<file path="src/rtl/apb_master_bridge.sv">
// APB3 initiator: turns single-word CPU-side requests into APB SETUP/ACCESS transfers,
// decodes one PSEL per slave slot, and reports decode errors and PREADY timeouts.
module apb_master_bridge #(
  parameter int unsigned NUM_SLAVES = 4,
  parameter logic [31:0] BASE_ADDR  = 32'h1000_0000,
  parameter int unsigned TIMEOUT    = 255
) (
  input  logic                     PCLK,
  input  logic                     PRESET,
  input  logic                     req,
  input  logic [31:0]              addr,
  input  logic                     we,
  input  logic [31:0]              wdata,
  output logic [31:0]              rdata,
  output logic                     ready,
  output logic                     err,
  output logic                     busy,
  output logic [31:0]              PADDR,
  output logic                     PWRITE,
  output logic [31:0]              PWDATA,
  output logic [NUM_SLAVES-1:0]    PSEL,
  output logic                     PENABLE,
  input  logic [32*NUM_SLAVES-1:0] PRDATA_bus,
  input  logic [NUM_SLAVES-1:0]    PREADY_bus
);

  localparam int unsigned CW = $clog2(TIMEOUT);

  typedef enum logic [1:0] {IDLE, SETUP, ACCESS} state_e;

  state_e                state_q, state_d;
  logic [31:0]           paddr_q, paddr_d;
  logic [31:0]           pwdata_q, pwdata_d;
  logic [31:0]           rdata_q, rdata_d;
  logic                  pwrite_q, pwrite_d;
  logic                  penable_q, penable_d;
  logic                  ready_q, ready_d;
  logic                  err_q, err_d;
  logic                  busy_q, busy_d;
  logic [NUM_SLAVES-1:0] psel_q, psel_d;
  logic [3:0]            slot_q, slot_d;
  logic [CW-1:0]         wait_q, wait_d;

  logic                  hit_c;
  logic [NUM_SLAVES-1:0] req_sel_c;
  logic                  sel_ready_c;
  logic [31:0]           sel_rdata_c;

  // Request address decode into region hit and one-hot slot select
  always_comb begin
    hit_c = (addr[31:16] == BASE_ADDR[31:16]) && (32'(addr[15:12]) < NUM_SLAVES);
    for (int s = 0; s < NUM_SLAVES; s++) begin
      req_sel_c[s] = (addr[15:12] == 4'(s));
    end
  end

  // Only the latched slot's PREADY/PRDATA are observed
  always_comb begin
    sel_ready_c = 1'b0;
    sel_rdata_c = 32'd0;
    for (int s = 0; s < NUM_SLAVES; s++) begin
      if (slot_q == 4'(s)) begin
        sel_ready_c = PREADY_bus[s];
        sel_rdata_c = PRDATA_bus[32*s +: 32];
      end
    end
  end

  always_comb begin
    state_d   = state_q;
    paddr_d   = paddr_q;
    pwdata_d  = pwdata_q;
    pwrite_d  = pwrite_q;
    slot_d    = slot_q;
    psel_d    = psel_q;
    penable_d = penable_q;
    wait_d    = wait_q;
    rdata_d   = rdata_q;
    ready_d   = 1'b0;
    err_d     = 1'b0;

    unique case (state_q)
      IDLE: begin
        if (req) begin
          if (hit_c) begin
            paddr_d  = addr;
            pwdata_d = wdata;
            pwrite_d = we;
            slot_d   = addr[15:12];
            psel_d   = req_sel_c;
            state_d  = SETUP;
          end else begin
            ready_d = 1'b1;
            err_d   = 1'b1;
            rdata_d = 32'd0;
          end
        end
      end
      SETUP: begin
        penable_d = 1'b1;
        wait_d    = '0;
        state_d   = ACCESS;
      end
      ACCESS: begin
        if (sel_ready_c) begin
          ready_d   = 1'b1;
          rdata_d   = pwrite_q ? 32'd0 : sel_rdata_c;
          psel_d    = '0;
          penable_d = 1'b0;
          state_d   = IDLE;
        end else if (wait_q == CW'(TIMEOUT - 1)) begin
          // Slave never answered: complete with error so the core is not stalled forever
          ready_d   = 1'b1;
          err_d     = 1'b1;
          rdata_d   = 32'd0;
          psel_d    = '0;
          penable_d = 1'b0;
          state_d   = IDLE;
        end else begin
          wait_d = wait_q + CW'(1);
        end
      end
      default: begin
        psel_d    = '0;
        penable_d = 1'b0;
        state_d   = IDLE;
      end
    endcase

    busy_d = (state_d != IDLE);
  end

  always_ff @(posedge PCLK or posedge PRESET) begin
    if (PRESET) begin
      state_q   <= IDLE;
      paddr_q   <= 32'd0;
      pwdata_q  <= 32'd0;
      pwrite_q  <= 1'b0;
      slot_q    <= 4'd0;
      psel_q    <= '0;
      penable_q <= 1'b0;
      wait_q    <= '0;
      rdata_q   <= 32'd0;
      ready_q   <= 1'b0;
      err_q     <= 1'b0;
      busy_q    <= 1'b0;
    end else begin
      state_q   <= state_d;
      paddr_q   <= paddr_d;
      pwdata_q  <= pwdata_d;
      pwrite_q  <= pwrite_d;
      slot_q    <= slot_d;
      psel_q    <= psel_d;
      penable_q <= penable_d;
      wait_q    <= wait_d;
      rdata_q   <= rdata_d;
      ready_q   <= ready_d;
      err_q     <= err_d;
      busy_q    <= busy_d;
    end
  end

  assign PADDR   = paddr_q;
  assign PWDATA  = pwdata_q;
  assign PWRITE  = pwrite_q;
  assign PSEL    = psel_q;
  assign PENABLE = penable_q;
  assign rdata   = rdata_q;
  assign ready   = ready_q;
  assign err     = err_q;
  assign busy    = busy_q;

endmodule

</file>
<file path="config.mk">
export PLATFORM = ihp-sg13g2
export DESIGN_NAME = apb_master_bridge
export DESIGN_NICKNAME = d
export VERILOG_FILES = /design/src/rtl/apb_master_bridge.sv
export SDC_FILE = /design/constraint.sdc
export NUM_CORES = 1
export LEC_CHECK = 0
export ABC_AREA = 1
export BUFFER_PORTS_ARGS = -buffer_cell sg13g2_buf_2
export CORE_AREA = 17 17 165 168
export CTS_CLUSTER_DIAMETER = 200
export DETAILED_ROUTE_END_ITERATION = 8
export DIE_AREA = 0 0 182 185
export MAX_ROUTING_LAYER = Metal4
export PLACE_DENSITY = 0.89
export REMOVE_ABC_BUFFERS = 1
export SLEW_MARGIN = 30
export SYNTH_ARGS = -nofsm -noshare
export SYNTH_HDL_FRONTEND = slang
export SYNTH_SLANG_ARGS = --single-unit
</file>
<file path="constraint.sdc">
create_clock -name PCLK -period 3.79 [get_ports PCLK]
set_input_delay 0.758 -clock PCLK [delete_from_list [all_inputs] [get_ports PCLK]]
set_output_delay 0.758 -clock PCLK [all_outputs]
set_load 0.02 [all_outputs]
</file>
# Word level (Yosys, flattened, before mapping)

Cells that the tools add are included.

Register bits: 119
Bits in latches: 0
Bits in writable memories: 0
ROM bits: 0
Input bits: 200
Word-level logic and storage cells: 81
Memories kept: 0

Add/subtract/negate cells: 1
Multiply operators: 0
Div/mod/pow operators: 0
Magnitude comparators: 1
Eq/ne operators: 16
Shift operators: 0
Muxes and demuxes: 37
Bitwise gates (word level): 2
Reductions and logical operators: 12

Operators by type and width:

| kind                   | count |
|---|---|
| $mux W32               | 9 |
| $pmux W32 S2           | 1 |
| $eq A16 B13 Y1 const B | 1 |
| $eq A4 B2 Y1 const B   | 4 |
| $mux W4                | 4 |
| $mux W8                | 2 |
| $pmux W8 S2            | 1 |
| $pmux W4 S3            | 1 |
| $mux W1                | 11 |
| $ne A2 B2 Y1 const B   | 5 |
| $add A8 B1 Y8 const B  | 1 |
| $eq A4 B1 Y1 const B   | 2 |
| $eq A8 B8 Y1 const B   | 1 |
| $logic_not A4 Y1       | 2 |
| $mux W2                | 4 |
| $reduce_and A4 Y1      | 2 |
| $pmux W2 S3            | 1 |
| $reduce_and A3 Y1      | 2 |
| $reduce_bool A2 Y1     | 3 |
| $lt A4 B3 Y1 const B   | 1 |
| $pmux W1 S2            | 2 |
| $ne A3 B3 Y1 const B   | 1 |
| $pmux W1 S3            | 1 |
| $eq A2 B1 Y1 const B   | 1 |
| other kinds (5)        | 6 |

# Longest topological paths before layout

Gate-level depths: netlist (run 1).

Word-level depth: 8
Gate-level depth with buffers: 12

# Worst setup path after synthesis (run 1)

No wires, ideal clock.

Path type: input to register
Start: in addr[14]
End: reg pwrite_q (netlist: PWRITE)
Data arrival time: 1.590 ns
Path slack: 2.081 ns
Cell stages on the path: 9
Path buffers: 3
Path through: or2_1 > buf_4 > nor2_2 > nand3_1 > nor2_2 > nand2_2 > buf_8 > buf_8 > mux2_1

Cells in the longest elaborated chain, start to end: 3

RTL lines:

| element                            | line | text |
|---|---|---|
| from (decl)                        | 11   | `input logic [31:0] addr,` |
| $lt A4 B3 Y1                       | 51   | `hit_c = (addr[31:16] == BASE_ADDR[31:16]) && (32'(addr[15:12]) < NUM_SLAVES);` |
| $logic_and A1 B1 Y1                | 51   |  |
| $reduce_and A3 Y1 (no source line) | --   |  |
| to (signal assigned)               | 151  | `pwrite_q <= pwrite_d;` |
| to (decl)                          | 35   | `logic pwrite_q, pwrite_d;` |

No other way between the ends.
A chain may end at the register's enable or synchronous reset.

# Worst setup path in the final report (run 1)

Start: in addr[14]
End: reg paddr_q[9] (netlist: PADDR[9])

Cells in the longest elaborated chain, start to end: 3

RTL lines:

| element                            | line | text |
|---|---|---|
| $lt A4 B3 Y1                       | 51   |  |
| $logic_and A1 B1 Y1                | 51   |  |
| $reduce_and A3 Y1 (no source line) | --   |  |
| to (signal assigned)               | 149  | `paddr_q <= paddr_d;` |
| to (decl)                          | 32   | `logic [31:0] paddr_q, paddr_d;` |

No other way between the ends.

==> summary.md, run 1 <==
| Metric | Value |
|---|---|
| Outcome | finished, violations left |
| Failing checks | max-fanout violations |
| Metal3 WL | 10220 um |
| Worst EP required | 4.02 ns |
| Worst Path Buf+Inv | 4 |
| Clk_skew | roughly 0.0056 ns |
| Routed WL | between 20000 and 30000 um |
| CP cell instances | buf_2 > or2_1 > nor2_2 > nand3_1 > nor2_2 > nand2_2 > buf_1 > buf_1 > buf_1 > mux2_1 |
| GRT overflow | 0 |
| Dpl ws | 1.489 ns |
| Die Y | 185 um |
| Via count | about 5300 |
| Postcts setup bufs | 0 |
| Max-fanout violation count | 1 |
| Hold/Removal Path Class | reg2reg |
| Max stage delay on crit path | 0.21 ns |
| Worst Path Arrival | 2.24 ns |
| CP max FO | 8 |
| Initial antenna violation count | 0 |
| Via/cell ratio | around 5.7 |
| Clock Power Share | 0.497 |
| Port Buffers | 304 |
| Syn avg cell area | 19.36 um^2 |
| Worst r2r dst | rdata[30] |
| Sw frac | 0.1556 |
| DRC | 0 |
| Hold path depth | 1 |
| Setup CP Type | in2reg |
| Final hold vios | 0 |
| Hold Crit Start | PADDR[19] |
| R2R depth | 10 |
| Core box area | 21720 um^2 |
| ANT cells | 0 |
| Yosys cell types | 29 |
| Max VDD drop | between 0.007 and 0.008 V |
| Cells after Synth | 534 |
| Yosys top cell area share | 0.5450 |
| Slew @ Worst Pin | between 0.4 and 0.5 ns |
| Cts hold-fix bufs | 0 |
| DP Wirelength | approximately 22000 um |
| Iter 0 DRT Violations | ~290 |
| CP endpoint kind | flip-flop |
| Metal4 global-route usage | 0.007753 |
| Post-route cell area | around 14000 um^2 |
| # Max-Cap Violations | 0 |
| Worst skew pair latency | 0.35 ns |
| Area Growth Syn to Fin | 38.53% |
| Register area share after synthesis | 0.5450 |
| #FFs+latches synth | roughly 120 |
| Ratio of cells with drive above 1 in the final layout | 0.4669 |
| Power per Cell Area | between 200 and 250 nW/um^2 |
| Main synth FF type | dfrbpq_1 |
| Clk slew on worst S/H paths | around 0.020 ns |
| Net switching power | about 550 uW |
| RSZ-0062 raised after global routing | no |
| GRT Total Usage | 0.1475 |
| Yosys warnings | 1 |
| Largest area contributor in the netlist | dfrbpq_1 |
| Detail Route Antenna Nets | 0 |
| FMAX | 497.0 MHz |
| Num ports | 305 |
| R2r setup slk | a little under 2 ns |
| Sequential cell fraction of total power | 0.469 |
| Metal3 Use GR | 0.1441 |
| First-pass GRT wire length | 40240 um |
| CTS tree | built |
| Tmin final | approximately 2 ns |
| Metal2 GRT Util | 0.2918 |
| FF-to-FF Start | PADDR[13] |
| Global route hottest layer | Metal2 |
| Ranking of synthesized cells by area | dfrbpq_1 (54%), mux2_1 (7.9%), nand2_1 (7.3%) |
| Slew Limit Fails | 0 |
| LEAKAGE | roughly 590 nW |
| Fin crit share | 0.5309 |
| Final setup fails | 0 |
| WL per Instance | around 30 um |
| Hold Path Sink | PADDR[19] |
| Die Wd | 182 um |
| Bufs on Longest Clock Path | 3 |
| Int Pwr | slightly below 3 mW |
| Largest net degree at the start of global routing | 17 |
| Htree depth | 5 |
| GPL Wtd Cong | roughly 0.76 |
| Well Taps | 0 |
| Slowest cell on crit path | buf_1 |
| Total CTS buffers | 49 |
| Commonest non-fill, non-tap cells in the layout | buf_2 (304), dfrbpq_1 (115), nand2_1 (104), a22oi_1 (64), nand2_2 (61) |
| Combinational Power Share | 0.034 |
| Clk sinks | ~120 |
| Metal2 wire length | between 15000 and 20000 um |
| Post-route setup TNS | 0 ns |
| Slew Limit Headroom | 0.8329 |
| CP startpoint kind | primary input |
| Worst setup margin | 1.778 ns |
| 1st-pass router iterations | 4 |
| Std cell rows | 39 |
| Placement Cell Area | ~13000 um^2 |
| Final nets | 1110 |
| CTS root buffer | buf_8 |
| Vias in the first global route | 5533 |
| Most used cell, CP | buf_1 |
| PostCTS Resize Cnt | 0 |
| Initial cell density of the core | 0.4760 |
| CP top delay family | simple AND/OR/NAND/NOR gates |
| Post-Syn Area | between 10000 and 15000 um^2 |
| Total die area | around 34000 um^2 |
| Design Power | 3.522 mW |
| Most common cell after layout, fill and taps aside | buf_2 |
| Metal4 Routed Length | 1245 um |
==> through the flow <==
step,hold slack (ns),instances,util
3_3_place_gp,0.2649,859,0.5869
6_report,0.2714,921,0.6594
2_1_floorplan,0.2820,500,-
5_1_grt,0.2862,921,0.6594
3_5_place_dp,0.2656,859,0.5869
4_1_cts,0.2734,921,0.6594
==> cell families (layout without fill, tap and decap cells) <==
group / count (synthesis) / count (layout) / synth area share
and+or+nand+nor: 241 / 241 / 0.2111
DFF: 115 / 115 / 0.5450
xor gates and xnor gates: 1 / 1 / 0.001404
AOI/OAI and AO/OA: 77 / 77 / 0.07910
muxes: 45 / 45 / 0.07898
buffers and inverters: 55 / 442 / 0.08442
==> layer usage <==
layer,up-vias,share of wire
Metal5,-,0
Metal4,0,0.045
Metal3,177,0.37
Metal2,2425,0.58
Metal1,2689,-
==> synth_stat cells (2+ instances only) <==
library cell / count
buf_16: 8
dfrbpq_1: 115
nand2_2: 61
nand3_1: 16
nand2b_1: 3
nor4_1: 4
nor4_2: 4
nor2_2: 5
nor3_1: 3
o21ai_1: 4
inv_2: 3
buf_1: 12
nand4_1: 9
a21oi_1: 8
nor2b_1: 17
a22oi_1: 64
mux2_1: 45
inv_1: 17
nor2_1: 12
buf_8: 11
buf_4: 2
nand2_1: 104
==> cell type report <==
type | instances | area (um^2)
clock buffer | 49 | 1504
clock inverter | 13 | 70.76
fill | 1022 | 7399
inverter | 21 | 125.2
multi-input combinational | 364 | 3834
sequential | 115 | 5634
timing repair buffer | 359 | 3157
==> state kept, by name, summed over array words and instances, names as in the netlist <==
| name | flops |
|---|---|
| ready | 1 |
| PWDATA | 32 |
| PSEL | 4 |
| PADDR | 32 |
| err | 1 |
| PENABLE | 1 |
| state_q | 2 |
| busy | 1 |
| rdata | 32 |
| PWRITE | 1 |
| wait_q | 8 |
==> power by group through the flow <==
stage	clock (mW)	combinational [mW]	sequential (mW)
after CTS	1.76	0.120	1.65
final	1.75	0.121	1.65
after global placement	0	0.116	1.66
after floorplan	0	0.0322	1.67
after detailed placement	0	0.119	1.66
after global routing	1.84	0.131	1.65
==> worst max-delay path by stage <==
stage                             to  slack (ns)  startpoint  depth (start not counted)
after floorplan             PADDR[0]        0.85      PRESET                          1
after global placement     rdata[28]        1.56    addr[14]                         11
after detailed placement  PWDATA[26]        1.49    addr[14]                         10
after CTS                   PADDR[9]        1.80    addr[14]                         10
after global routing        PADDR[9]        1.67    addr[14]                         10
final                       PADDR[9]        1.78    addr[14]                         10
Power figures use the tool's default switching activity.
==> run 2, diff against run 1 <==
CORE_AREA = 17 17 174 177   (was 17 17 165 168)
DIE_AREA = 0 0 191 194   (was 0 0 182 185)
PLACE_DENSITY = 0.84   (was 0.89)
clock period = 1.7 ns   (was 3.79 ns; I/O delays follow)
==> run 2 against run 1 <==
  * The flow still finishes with violations (max-fanout violations)
  * Flip-flop and latch count unchanged
  * First-iteration DRC count is 22% lower
  * Die area is 10% higher
  * Cell count is 2.1% higher
  * Hold slack worse by 0.11 ns
  * Power grew 120%
  * Global-route usage fell by 1.8 points
  * Non-clock buffer count up 19
  * Utilization down 5.9 points
  * Largest power group unchanged
==> summary.md, run 2 (synthesis gave the netlist of run 1 again) <==
| Metric | Value |
|---|---|
| Final hold vios | 0 (unchanged) |
| Outcome | finished, violations left |
| Tmin final | around 1.5 ns |
| Postcts setup bufs | 0 (unchanged) |
| DP Wirelength | 21560 um (-1.3%) |
| Hold/Removal Path Class | in2reg |
| First-pass GRT wire length | 39230 um (-2.5%) |
| CP max FO | 7 (-1) |
| Max-fanout violation count | 1 (unchanged) |
| FMAX | about 670 MHz |
| ANT cells | 0 (unchanged) |
| Fin crit share | 0.8783 |
| Failing checks | max-fanout violations |
| CTS root buffer | buf_8 |
| Bufs on Longest Clock Path | 3 (unchanged) |
| Core Util, Final | 0.6006 (-0.05877) |
| LEAKAGE | 728.8 nW (+24%) |
| Core box area | 24250 um^2 (+12%) |
| Via count | 5198 (-1.8%) |
| Total die area | 37050 um^2 (+10%) |
| Area Growth Syn to Fin | 40.87% |
| PostCTS Resize Cnt | 0 (unchanged) |
| Largest net degree at the start of global routing | 17 (unchanged) |
| GRT overflow | 0 (unchanged) |
| Ratio of cells with drive above 1 in the final layout | 0.4798 (+0.01290) |
| Final nets | 1129 (+1.7%) |
| Die Wd | 191 um (+4.9%) |
| Clk slew on worst S/H paths | 0.02 ns (about the same) |
| Slew @ Worst Pin | 0.3984 ns (-0.02059 ns) |
| Die Y | 194 um (+4.9%) |
| Detail Route Antenna Nets | 0 (unchanged) |
| Commonest non-fill, non-tap cells in the layout | buf_2 (318), dfrbpq_1 (115), nand2_1 (104), a22oi_1 (64), nand2_2 (61) |
| Initial antenna violation count | 0 (unchanged) |
| RSZ-0062 raised after global routing | no |
| Via/cell ratio | 5.530 (-3.7%) |
| Num ports | 305 (unchanged) |
| Setup CP Type | reg2reg |
| Metal4 global-route usage | 0.003178 (-0.004575) |
| Power per Cell Area | 538.9 nW/um^2 (+120%) |
| GPL Wtd Cong | 0.7424 (-2.0%) |
| Vias in the first global route | 5504 (-0.52%) |
| Metal3 Use GR | 0.1342 (-0.009877) |
| CP startpoint kind | flip-flop |
| Slew Limit Fails | 0 (unchanged) |
| Worst EP required | 1.94 ns (-2.08 ns) |
| Routed WL | 26440 um (-3.5%) |
| DRC | 0 (unchanged) |
| Slew Limit Headroom | 0.8411 (+0.008212) |
| Clk sinks | 115 (unchanged) |
| Worst Path Arrival | 1.74 ns (-0.50 ns) |
| CTS tree | built |
| 1st-pass router iterations | 4 (unchanged) |
| WL per Instance | 28.13 um (-5.4%) |
| Max VDD drop | 0.008816 V (+21%) |
| Port Buffers | 304 (unchanged) |
| Most common cell after layout, fill and taps aside | buf_2 |
| Initial cell density of the core | 0.4264 (-0.04961) |
| Worst skew pair latency | 0.37 ns (+0.02 ns) |
| Cts hold-fix bufs | 0 (unchanged) |
| Design Power | 7.850 mW (+120%) |
| CP endpoint kind | flip-flop |
| Clk_skew | 0.01570 ns (+0.01009 ns) |
| Final setup fails | 0 (unchanged) |
| Iter 0 DRT Violations | 222 (-22%) |
| Htree depth | 5 (unchanged) |
| Total CTS buffers | 49 (unchanged) |
| GRT Total Usage | 0.1299 (-0.01756) |
| # Max-Cap Violations | 0 (unchanged) |
| Metal2 GRT Util | 0.2511 (-0.04069) |
| Global route hottest layer | Metal2 |
| Std cell rows | 41 (+5.1%) |
| Well Taps | 0 (unchanged) |
[run 2: changes by cell type in the layout (fill, tap and decap cells not counted), sizes merged]
| cell | previous run | this run |
|---|---|---|
| buf | 408 | 427 |
[run 2: routing by layer]
layer	wire length [um]	share of wire
Metal5	0	0
Metal2	15140	0.57
Metal3	10460	0.40
Metal4	843	0.032
[run 2: critical path, stage by stage, from the launching register on]
cell and delay (ns):
dfrbpq_1 0.27, nor2_2 0.13, nand4_1 0.12, nand2_1 0.09, nor2_2 0.05, nand3_1 0.05, buf_1 0.16, buf_1 0.18
nand3_1 0.19, nand2_1 0.08, nand2_1 0.06
[run 2: final timing paths]
path / cells past startpoint / start / endpoint / slack, ns
worst max-delay path: 10 / PADDR[14] / PSEL[1] / 0.21
worst min-delay path: 2 / wdata[18] / PWDATA[18] / 0.16
worst max register to register: 10 / PADDR[14] / PSEL[1] / 0.21
worst min register to register: 1 / PADDR[29] / PADDR[29] / 0.27
max in group asynchronous: 4 / PRESET / PWDATA[16] / 0.93
min in group asynchronous: 3 / PRESET / PSEL[0] / 0.41
[run 2: power by group]
group	internal, mW	switching [mW]
sequential	3.68	0.00443
clock	2.81	1.09
combinational	0.152	0.120
total	6.63	1.21
[run 2: area by class of cell]
| cell class | instances | area, um^2 |
|---|---|---|
| clock buffer | 49 | 1504 |
| sequential | 115 | 5634 |
| inverter | 21 | 125.2 |
| clock inverter | 13 | 70.76 |
| multi-input combinational | 364 | 3834 |
| timing repair buffer | 378 | 3398 |
| fill | 1243 | 9685 |
[run 2: stage by stage]
stage / setup WS, ns / instance area (um^2) / TNS [ns] / instances / hold slack [ns]
2_1_floorplan: -0.8199 / 9593 / -112.72 / 500 / 0.2820
3_3_place_gp: 0.1298 / 12980 / 0 / 876 / 0.2649
3_5_place_dp: 0.06723 / 12990 / 0 / 878 / 0.2667
4_1_cts: 0.2158 / 14570 / 0 / 940 / 0.1440
5_1_grt: 0.01955 / 14570 / 0 / 940 / 0.1149
6_report: 0.2069 / 14570 / 0 / 940 / 0.1626
